$ cat src/rtl/spi_master_tx_pkg.sv
// spi_master_tx_pkg: shared definitions for the SPI mode-0 transmitter.
//   - FSM state encoding
//   - RGBW command frame byte order and length
//   - SPI mode constants (CPOL=0, CPHA=0)
//   - max4(): sizes the shared phase counter from the timing parameters
package spi_master_tx_pkg;

  typedef enum logic [2:0] {
    ST_IDLE     = 3'd0,
    ST_SETUP    = 3'd1,
    ST_SHIFT_LO = 3'd2,
    ST_SHIFT_HI = 3'd3,
    ST_BYTE_END = 3'd4,
    ST_HOLD     = 3'd5,
    ST_GAP      = 3'd6
  } state_e;

  // RGBW command frame layout (the transmitter itself is content-agnostic)
  localparam int IDX_MODE     = 0;
  localparam int IDX_LINT     = 1;
  localparam int IDX_RED      = 2;
  localparam int IDX_GREEN    = 3;
  localparam int IDX_BLUE     = 4;
  localparam int IDX_WHITE    = 5;
  localparam int IDX_COLORIDX = 6;
  localparam int FRAME_LEN    = 7;

  // SPI mode 0: sck idles low, receiver samples on the rising edge
  localparam logic SPI_CPOL = 1'b0;
  localparam logic SPI_CPHA = 1'b0;

  function automatic int max4(input int a, input int b, input int c, input int d);
    int m;
    m = a;
    if (b > m) m = b;
    if (c > m) m = c;
    if (d > m) m = d;
    return m;
  endfunction

endpackage

$ cat src/rtl/spi_master_tx_if.sv
// spi_master_tx_if: byte stream in + SPI pins/status out of the transmitter.
//   tx_data/tx_valid/tx_last -> into transmitter, tx_ready <- back upstream
//   sck/mosi/cs              -> SPI bus (mode 0, cs active low)
//   busy/frame_done          -> frame status
// master modport: the transmitter. slave modport: the upstream/observer side.
interface spi_master_tx_if;
  logic [7:0] tx_data;
  logic       tx_valid;
  logic       tx_last;
  logic       tx_ready;
  logic       sck;
  logic       mosi;
  logic       cs;
  logic       busy;
  logic       frame_done;

  modport master (
    input  tx_data, tx_valid, tx_last,
    output tx_ready, sck, mosi, cs, busy, frame_done
  );

  modport slave (
    output tx_data, tx_valid, tx_last,
    input  tx_ready, sck, mosi, cs, busy, frame_done
  );
endinterface

$ cat src/rtl/spi_master_tx_timer.sv
// spi_master_tx_timer: loadable down-counter shared by all timed phases.
//   clk, reset   : clock, synchronous active-low reset
//   load_i       : load load_val_i (phase length - 1) on state entry
//   load_val_i   : value to load
//   tc_o         : terminal count, high while the count is zero
// A phase of L cycles loads L-1, so tc_o is seen on the L-th cycle in the phase.
module spi_master_tx_timer #(
  parameter int CW = 3
) (
  input  logic          clk,
  input  logic          reset,
  input  logic          load_i,
  input  logic [CW-1:0] load_val_i,
  output logic          tc_o
);

  logic [CW-1:0] cnt_q, cnt_d;

  always_comb begin
    cnt_d = cnt_q;
    if (load_i)             cnt_d = load_val_i;
    else if (cnt_q != '0)   cnt_d = cnt_q - CW'(1);
  end

  always_ff @(posedge clk) begin
    if (!reset) cnt_q <= '0;
    else        cnt_q <= cnt_d;
  end

  assign tc_o = (cnt_q == '0);

endmodule

$ cat src/rtl/spi_master_tx.sv
// spi_master_tx: SPI mode-0 master transmitter.
//   clk, reset : clock, synchronous active-low reset
//   bus        : spi_master_tx_if.master
//     tx_data/tx_valid/tx_last in, tx_ready out (combinational)
//     sck/mosi/cs, busy, frame_done out (registered)
// Bytes go out MSB first under one cs-low window per frame; tx_last closes
// the frame. Between bytes the block waits in BYTE_END (sck low, cs low)
// for as long as upstream takes to supply the next byte.
module spi_master_tx
  import spi_master_tx_pkg::*;
#(
  parameter int DIV_HALF  = 4,
  parameter int SETUP_CYC = 2,
  parameter int HOLD_CYC  = 2,
  parameter int GAP_CYC   = 4
) (
  input  logic            clk,
  input  logic            reset,
  spi_master_tx_if.master bus
);

  localparam int CW = $clog2(max4(DIV_HALF, SETUP_CYC, HOLD_CYC, GAP_CYC) + 1);
  localparam logic [CW-1:0] LD_DIV   = CW'(DIV_HALF - 1);
  localparam logic [CW-1:0] LD_SETUP = CW'(SETUP_CYC - 1);
  localparam logic [CW-1:0] LD_HOLD  = CW'(HOLD_CYC - 1);
  localparam logic [CW-1:0] LD_GAP   = CW'(GAP_CYC - 1);

  state_e        state_q, state_d;
  logic [6:0]    shreg_q, shreg_d;   // bits still to send after the one on mosi
  logic          last_q, last_d;
  logic [2:0]    bit_q, bit_d;
  logic          sck_q, sck_d;
  logic          mosi_q, mosi_d;
  logic          cs_q, cs_d;
  logic          busy_q, busy_d;
  logic          done_q, done_d;

  logic          tmr_load, tmr_tc;
  logic [CW-1:0] tmr_val;
  logic          tx_ready;
  logic          accept;

  spi_master_tx_timer #(.CW(CW)) u_timer (
    .clk        (clk),
    .reset      (reset),
    .load_i     (tmr_load),
    .load_val_i (tmr_val),
    .tc_o       (tmr_tc)
  );

  assign tx_ready = ((state_q == ST_IDLE) || (state_q == ST_BYTE_END)) && reset;
  assign accept   = bus.tx_valid && tx_ready;

  always_comb begin
    state_d  = state_q;
    shreg_d  = shreg_q;
    last_d   = last_q;
    bit_d    = bit_q;
    sck_d    = sck_q;
    mosi_d   = mosi_q;
    cs_d     = cs_q;
    busy_d   = busy_q;
    done_d   = 1'b0;
    tmr_load = 1'b0;
    tmr_val  = '0;

    unique case (state_q)
      ST_IDLE: begin
        if (accept) begin
          shreg_d  = bus.tx_data[6:0];
          last_d   = bus.tx_last;
          bit_d    = 3'd0;
          mosi_d   = bus.tx_data[7];
          cs_d     = 1'b0;
          busy_d   = 1'b1;
          state_d  = ST_SETUP;
          tmr_load = 1'b1;
          tmr_val  = LD_SETUP;
        end
      end
      ST_SETUP: begin
        if (tmr_tc) begin
          state_d  = ST_SHIFT_LO;
          tmr_load = 1'b1;
          tmr_val  = LD_DIV;
        end
      end
      ST_SHIFT_LO: begin
        if (tmr_tc) begin
          sck_d    = 1'b1;
          state_d  = ST_SHIFT_HI;
          tmr_load = 1'b1;
          tmr_val  = LD_DIV;
        end
      end
      ST_SHIFT_HI: begin
        if (tmr_tc) begin
          sck_d = 1'b0;
          if (bit_q != 3'd7) begin
            // next bit goes out on the falling edge, a half period before the rise
            mosi_d   = shreg_q[6];
            shreg_d  = {shreg_q[5:0], 1'b0};
            bit_d    = bit_q + 3'd1;
            state_d  = ST_SHIFT_LO;
            tmr_load = 1'b1;
            tmr_val  = LD_DIV;
          end else begin
            state_d = ST_BYTE_END;
          end
        end
      end
      ST_BYTE_END: begin
        if (last_q) begin
          // frame is closing: a handshake here is deliberately dropped
          state_d  = ST_HOLD;
          tmr_load = 1'b1;
          tmr_val  = LD_HOLD;
        end else if (accept) begin
          shreg_d  = bus.tx_data[6:0];
          last_d   = bus.tx_last;
          bit_d    = 3'd0;
          mosi_d   = bus.tx_data[7];
          state_d  = ST_SHIFT_LO;
          tmr_load = 1'b1;
          tmr_val  = LD_DIV;
        end
      end
      ST_HOLD: begin
        if (tmr_tc) begin
          cs_d     = 1'b1;
          state_d  = ST_GAP;
          tmr_load = 1'b1;
          tmr_val  = LD_GAP;
        end
      end
      ST_GAP: begin
        if (tmr_tc) begin
          done_d  = 1'b1;
          busy_d  = 1'b0;
          state_d = ST_IDLE;
        end
      end
      default: state_d = ST_IDLE;
    endcase
  end

  always_ff @(posedge clk) begin
    if (!reset) begin
      state_q <= ST_IDLE;
      shreg_q <= '0;
      last_q  <= 1'b0;
      bit_q   <= 3'd0;
      sck_q   <= SPI_CPOL;
      mosi_q  <= 1'b0;
      cs_q    <= 1'b1;
      busy_q  <= 1'b0;
      done_q  <= 1'b0;
    end else begin
      state_q <= state_d;
      shreg_q <= shreg_d;
      last_q  <= last_d;
      bit_q   <= bit_d;
      sck_q   <= sck_d;
      mosi_q  <= mosi_d;
      cs_q    <= cs_d;
      busy_q  <= busy_d;
      done_q  <= done_d;
    end
  end

  assign bus.tx_ready   = tx_ready;
  assign bus.sck        = sck_q;
  assign bus.mosi       = mosi_q;
  assign bus.cs         = cs_q;
  assign bus.busy       = busy_q;
  assign bus.frame_done = done_q;

endmodule

$ cat src/flat_wrapper.sv
// flat-port wrapper written by rule: the top's interface ports become plain ports
module spi_master_tx_flat import spi_master_tx_pkg::*;
#(
  parameter int DIV_HALF  = 4,
  parameter int SETUP_CYC = 2,
  parameter int HOLD_CYC  = 2,
  parameter int GAP_CYC   = 4
)
  (clk, reset, bus_tx_data, bus_tx_valid, bus_tx_last, bus_tx_ready, bus_sck, bus_mosi, bus_cs, bus_busy, bus_frame_done);
  spi_master_tx_if bus_i ();
  input  logic clk;
  input  logic reset;
  input wire logic [$bits(bus_i.tx_data)-1:0] bus_tx_data;
  input wire logic [$bits(bus_i.tx_valid)-1:0] bus_tx_valid;
  input wire logic [$bits(bus_i.tx_last)-1:0] bus_tx_last;
  output wire logic [$bits(bus_i.tx_ready)-1:0] bus_tx_ready;
  output wire logic [$bits(bus_i.sck)-1:0] bus_sck;
  output wire logic [$bits(bus_i.mosi)-1:0] bus_mosi;
  output wire logic [$bits(bus_i.cs)-1:0] bus_cs;
  output wire logic [$bits(bus_i.busy)-1:0] bus_busy;
  output wire logic [$bits(bus_i.frame_done)-1:0] bus_frame_done;
  assign bus_i.tx_data = bus_tx_data;
  assign bus_i.tx_valid = bus_tx_valid;
  assign bus_i.tx_last = bus_tx_last;
  assign bus_tx_ready = bus_i.tx_ready;
  assign bus_sck = bus_i.sck;
  assign bus_mosi = bus_i.mosi;
  assign bus_cs = bus_i.cs;
  assign bus_busy = bus_i.busy;
  assign bus_frame_done = bus_i.frame_done;
  spi_master_tx #(.DIV_HALF(DIV_HALF), .SETUP_CYC(SETUP_CYC), .HOLD_CYC(HOLD_CYC), .GAP_CYC(GAP_CYC)) u_core (.clk(clk), .reset(reset), .bus(bus_i));
endmodule
$ cat config.mk
export PLATFORM = asap7
export DESIGN_NAME = spi_master_tx_flat
export DESIGN_NICKNAME = d
export VERILOG_FILES = /design/src/rtl/spi_master_tx_pkg.sv /design/src/rtl/spi_master_tx_if.sv /design/src/rtl/spi_master_tx_timer.sv /design/src/rtl/spi_master_tx.sv /design/src/flat_wrapper.sv
export SDC_FILE = /design/constraint.sdc
export NUM_CORES = 1
export LEC_CHECK = 0
export BUFFER_PORTS_ARGS = -buffer_cell BUFx3_ASAP7_75t_R
export CORE_UTILIZATION = 50
export CORNER = BC
export CTS_CLUSTER_DIAMETER = 40
export DETAILED_ROUTE_END_ITERATION = 16
export PLACE_DENSITY = 0.82
export SETUP_SLACK_MARGIN = 10.0
export SLEW_MARGIN = 40
export SYNTH_ARGS = -nofsm -noshare
export SYNTH_HDL_FRONTEND = slang
export SYNTH_SLANG_ARGS = --single-unit
export TNS_END_PERCENT = 5
$ cat constraint.sdc
# times in ps, capacitances in fF
create_clock -name clk -period 176 [get_ports clk]
set_input_delay 26.4 -clock clk [delete_from_list [all_inputs] [get_ports clk]]
set_output_delay 26.4 -clock clk [all_outputs]
set_load 2 [all_outputs]
# --- After elaboration in Yosys (flattened, before gate mapping) ---
# Index checks and enable logic that the tools add are counted.
totals:
  reg_bits: 22
  inputBits: 12
  out_inout_bits: 6
  elab_cells: 99
classes:
  addsub: 2
  eq_ne: 16
  n_mux: 51
  n_reduce_logical: 20
op_table:
  columns: ["op", "n"]
  rows:
  - ["3-bit two-way mux", 17]
  - ["7-bit two-way mux", 4]
  - ["3-bit one-hot mux with 7 select lines", 1]
  - ["7-bit one-hot mux with 3 select lines", 1]
  - ["1-bit two-way mux", 17]
  - ["2-bit by 1-bit != test with 1-bit output, second input constant", 7]
  - ["3-bit one-hot mux with 4 select lines", 1]
  - ["2-bit nonzero test", 5]
  - ["3-bit equality test, second input constant", 3]
  - ["3-bit one-hot mux with 3 select lines", 1]
  - ["3-bit AND reduction", 3]
  - ["1-bit one-hot mux with 2 select lines", 4]
  - ["7-bit AND reduction", 1]
  - ["3-bit by 2-bit equality test with 1-bit output, second input constant", 2]
  - ["3-bit logical NOT", 2]
  - ["2-bit two-way mux", 3]
  - ["3-bit nonzero test", 2]
  - ["1-bit one-hot mux with 4 select lines", 1]
  - ["2-bit AND reduction", 2]
  - ["4-bit AND reduction", 1]
  - ["3-bit by 1-bit adder with 3-bit output, second input constant", 1]
  - ["3-bit by 1-bit equality test with 1-bit output, second input constant", 1]
  - ["3-bit by 1-bit != test with 1-bit output, second input constant", 1]
  - ["3-bit != test, second input constant", 1]
  - ["6 further kinds", 7]

# --- Longest topological paths before layout ---
logic_depth:
  depth_word: 8
  depth_mapped: 7
  depth_no_buf: 5

# --- Modules after synthesis ---
# A second synthesis with hierarchy kept.
unflattened:
  cells_unflattened: 155
  area_unflattened_um2: 19.902
modules_own_cells:
  columns: ["module", "instances", "cells_per_inst", "area_each_um2", "seq_area_each_um2"]
  rows:
  - ["spi_master_tx", 1, 138, 17.715, 5.540]
  - ["spi_master_tx_timer", 1, 17, 2.187, 0.875]

# --- Worst setup path after synthesis ---
# OpenSTA, ideal clock, no wires.
synth_timing:
  kind: "register to register"
  from: "register u_core.u_timer.cnt_q[0]"
  to: "register u_core.shreg_q[1]"
  setup_ps: 15.2
  arrival_ps: 174.7
  t_required_ps: 160.8
  path_slack_ps: -13.9
  path_stages_with_launch: 7
  n_path_buf: 1
  period_less_slack_ps: 189.9
  path_cell_list: "DFFHQNx1 > NAND3x2 > OR4x1 > AO221x1 > BUFx2 > NAND2x1 > OA211x2"
synth_between:
  elab_chain_cells: 3
synth_lines:
  columns: ["item", "line_no", "source"]
  rows:
  - ["from (decl)", "spi_master_tx_timer.sv:17", "logic [CW-1:0] cnt_q, cnt_d;"]
  - ["from (signal assigned)", "spi_master_tx_timer.sv:27", "else cnt_q <= cnt_d;"]
  - ["3-bit logical NOT", "spi_master_tx_timer.sv:30", "assign tc_o = (cnt_q == '0);"]
  - ["2-bit by 1-bit != test with 1-bit output (no line)", null, null]
  - ["4-bit AND reduction (no line)", null, null]
  - ["to (signal assigned)", "spi_master_tx.sv:160", "shreg_q <= shreg_d;"]
  - ["to (decl)", "spi_master_tx.sv:29", "logic [6:0] shreg_q, shreg_d;"]
# Every way passes these cells.
# A chain may end at the register's enable or synchronous reset.

# --- Worst setup path after layout ---
layout_timing:
  from: "register u_core.state_q[0]"
  to: "register u_core.shreg_q[0]"
layout_between:
  elab_chain_cells: 7
  word_cells_on_any_way: 14
  cone_classes: "eq/ne: 5; mux: 3; reduce/logical: 6"
layout_lines:
  columns: ["item", "line_no", "source"]
  rows:
  - ["from (decl)", "spi_master_tx.sv:28", "state_e state_q, state_d;"]
  - ["from (signal assigned)", "spi_master_tx.sv:159", "state_q <= state_d;"]
  - ["3-bit equality test or 3-bit logical NOT (tied branches)", "spi_master_tx.sv:51, spi_master_tx.sv:67", null]
  - ["1-bit logical OR", "spi_master_tx.sv:51", "assign tx_ready = ((state_q == ST_IDLE) || (state_q == ST_BYTE_END)) && reset;"]
  - ["1-bit logical AND", "spi_master_tx.sv:51", null]
  - ["1-bit logical AND", "spi_master_tx.sv:52", "assign accept = bus.tx_valid && tx_ready;"]
  - ["7-bit two-way mux (2 in series)", null, null]
  - ["7-bit one-hot mux with 3 select lines", "spi_master_tx.sv:67", "unique case (state_q)"]
# Several ways; a longest one is shown, not always the timed one. The select of a mux whose other input is x is not followed.

==> impl_metrics.tcl <==
set metrics [dict create \
    cts.sinks 22 \
    p_leak_nw 16.5 \
    ys_seq_elements 22 \
    finalMaxSlewViolations 0 \
    vias_per_cell 6.08 \
    synth.yosys.seq_area_share 0.366 \
    start_kind "flop" \
    vias 1392 \
    hp-class "input port to flop" \
    die-area_um2 62.7 \
    cap_violations 0 \
    crit_type "flop to flop" \
    outcome "finished with violations" \
    rsz0062_at_grt "true" \
    dr.pass1.iters 4 \
    grt_pass1_wl_um 571 \
    grt_max_degree 25 \
    post-route-util 0.696 \
    fp.coreArea_um2 33.4 \
    area_delta_synth_final_pct 32.6 \
    initialDrtViolationCount 37 \
    cts_buffer_depth 2 \
    htree_levels 1 \
    max_freq_mhz 5560 \
    clk_pin_slew_ps 30 \
    synth.distinct_cells 26 \
    wl_um 348 \
    clock-root-buffer "BUFx2" \
    r2r_cells 6 \
    r2r-start "u_core.state_q[0]" \
    crit_arrival_ps 207 \
    syn_inst 141 \
    fin_crit_sh 1.02 \
    p_per_area_nw_per_um2 42900 \
    worstPathRequired_ps 203 \
    cts_inserted_buffers 3 \
    ctsHoldBuffers 0 \
    clk_latency_ps 37 \
    gp_congestion 0.548 \
    track_usage 0.0730 \
    max-slew-margin-rel 0.875 \
    avgSynthCellArea_um2 0.124 \
    power.total_w 0.000997 \
    rows 21 \
    netlist_area_um2 17.5 \
    synth_warnings 1 \
    max_stage_delay_ps 56 \
    final_cell_mix "BUFx3, NAND2x1, DFFHQNx1" \
    initial_core_util 0.525 \
    place_hpwl_um 252 \
    clock_skew_ps 4.11 \
    tightest_slew_ps 40.1 \
    grt_pass1_vias 1352 \
    violations "setup timing" \
    layout_commonest_cell "BUFx3" \
    r2r_setup_slack_ps -4 \
    ios 18 \
    crit_chain "AND4x2 > INVx1 > AO221x2 > BUFx6f > OR3x1 > AOI21x1" \
    reg2reg_to "u_core.shreg_q[0]" \
    overflow 0 \
    drc 0 \
    synth_nets 153 \
    die_w_um 7.92 \
    setup_viol 12 \
    io_buffers 17 \
    fin_nets 200 \
    hold_viol 0 \
    hp-start "bus_tx_last" \
    antennaDiodeCount 0 \
    setup_slack_ps -3.91 \
    drive_gt1_frac 0.481 \
    critPathSlowestCell "DFFHQNx2" \
    wl_per_cell_um 1.52 \
    cp_max_fo 6 \
    period_minus_slack_ps 180 \
    cp-end-kind "flop" \
    peakVddDrop_uv 27800 \
    cts_tree "built" \
    min_to "u_core.last_q" \
    holdPathStages 3 \
    ant_nets 0 \
    die_h_um 7.92 \
]
## cell families (layout without fill, tap and decap cells)
kind of cell / count (synthesis) / in the layout / synth area share
flip-flops: 22 / 22 / 0.366
buffers and inverters: 25 / 71 / 0.0915
AO/OA/AOI/OAI: 35 / 35 / 0.220
XOR/XNOR: 1 / 1 / 0.00915
AND/OR/NAND/NOR: 58 / 58 / 0.314
## layer usage
metal | track usage | vias up | wire [µm]
M1 | - | 576 | -
M3 | 0.158 | 90 | 180
M4 | 0.0213 | 17 | 36
M6 | 0 | 0 | 0
M2 | 0.154 | 707 | 122
M7 | 0 | - | 0
M5 | 0.0200 | 2 | 9
## final cells by class
cell class | count | area [µm²]
clock inverter | 1 | 0.0729
fill | 168 | 10.1
tap | 42 | 1.22
inverter | 17 | 0.773
multi-input combinational | 94 | 9.78
clock buffer | 3 | 0.219
sequential | 22 | 6.49
timing repair buffer | 50 | 4.68
## Yosys cell counts, drive strengths merged
library cell,number,area (µm²)
AND2,7,0.612
AND3,9,0.802
AND4,5,0.510
AO21,9,0.787
AO221,2,0.292
AO32,2,0.233
AOI21,3,0.350
BUF,8,0.831
DFFHQN,22,6.42
INV,17,0.773
NAND2,19,1.66
NAND3,1,0.292
NOR2,5,0.437
NOR3,1,0.160
OA21,2,0.204
OA211,11,1.28
OAI21,6,0.700
OR2,2,0.175
OR3,6,0.525
OR4,2,0.204
OR5,1,0.117
XNOR2,1,0.160
## state kept, by name (all words and copies together) (netlist names)
signal,cells
u_core.bus.mosi,1
u_core.bus.cs,1
u_core.bus.frame_done,1
u_core.state_q,3
u_core.bus.busy,1
u_core.bit_q,3
u_core.last_q,1
u_core.bus.sck,1
u_core.shreg_q,7
u_core.u_timer.cnt_q,3
## critical path: cells and delay by family, from the launching register on
| kind | cells | cell delay [ps] |
|---|---|---|
| flip-flops | 1 | 56 |
| AND/OR/NAND/NOR | 2 | 53 |
| buffers and inverters | 2 | 23 |
| AO/OA/AOI/OAI | 2 | 38 |
## how the worst max path moves through the flow
stage                            start                end  cells past startpoint
6_report             u_core.state_q[0]  u_core.shreg_q[0]                      6
2_1_floorplan  u_core.u_timer.cnt_q[0]  u_core.shreg_q[1]                      6
3_5_place_dp         u_core.state_q[0]    u_core.bit_q[1]                      6
4_1_cts              u_core.state_q[0]  u_core.shreg_q[3]                      6
3_3_place_gp         u_core.state_q[0]    u_core.bit_q[1]                      6
5_1_grt              u_core.state_q[0]  u_core.shreg_q[0]                      6
## power breakdown
part | internal, W | switching [W] | leakage (nW) | total [W]
Sequential | 0.000277 | 0.0000508 | 3.76 | 0.000328
Combinational | 0.000340 | 0.000239 | 12.6 | 0.000579
Clock | 0.0000266 | 0.0000625 | 0.179 | 0.0000891
## through the flow
stage / cells / setup WS [ps] / setup TNS [ps] / hold WS, ps / cell area, µm²
6_report: 229 / -3.91 / -27.8 / 9.40 / 23.2
3_5_place_dp: 215 / -10.3 / -102 / 45.5 / 21.6
3_3_place_gp: 215 / -7.50 / -61.0 / 44.6 / 21.6
2_1_floorplan: 141 / -2.29 / -8.71 / 37.0 / 17.6
5_1_grt: 229 / -9.59 / -94.3 / 9.24 / 23.2
4_1_cts: 228 / -2.90 / -19.0 / 10.0 / 23.1
## what timing repair did
action	4_1_cts	5_1_grt
setup buffers	6	1
setup endpoints to repair	17	17
pin swaps	16	5
cloned	3	0
resized for setup	14	1
Note: power is estimated with default switching activity, not from simulation.
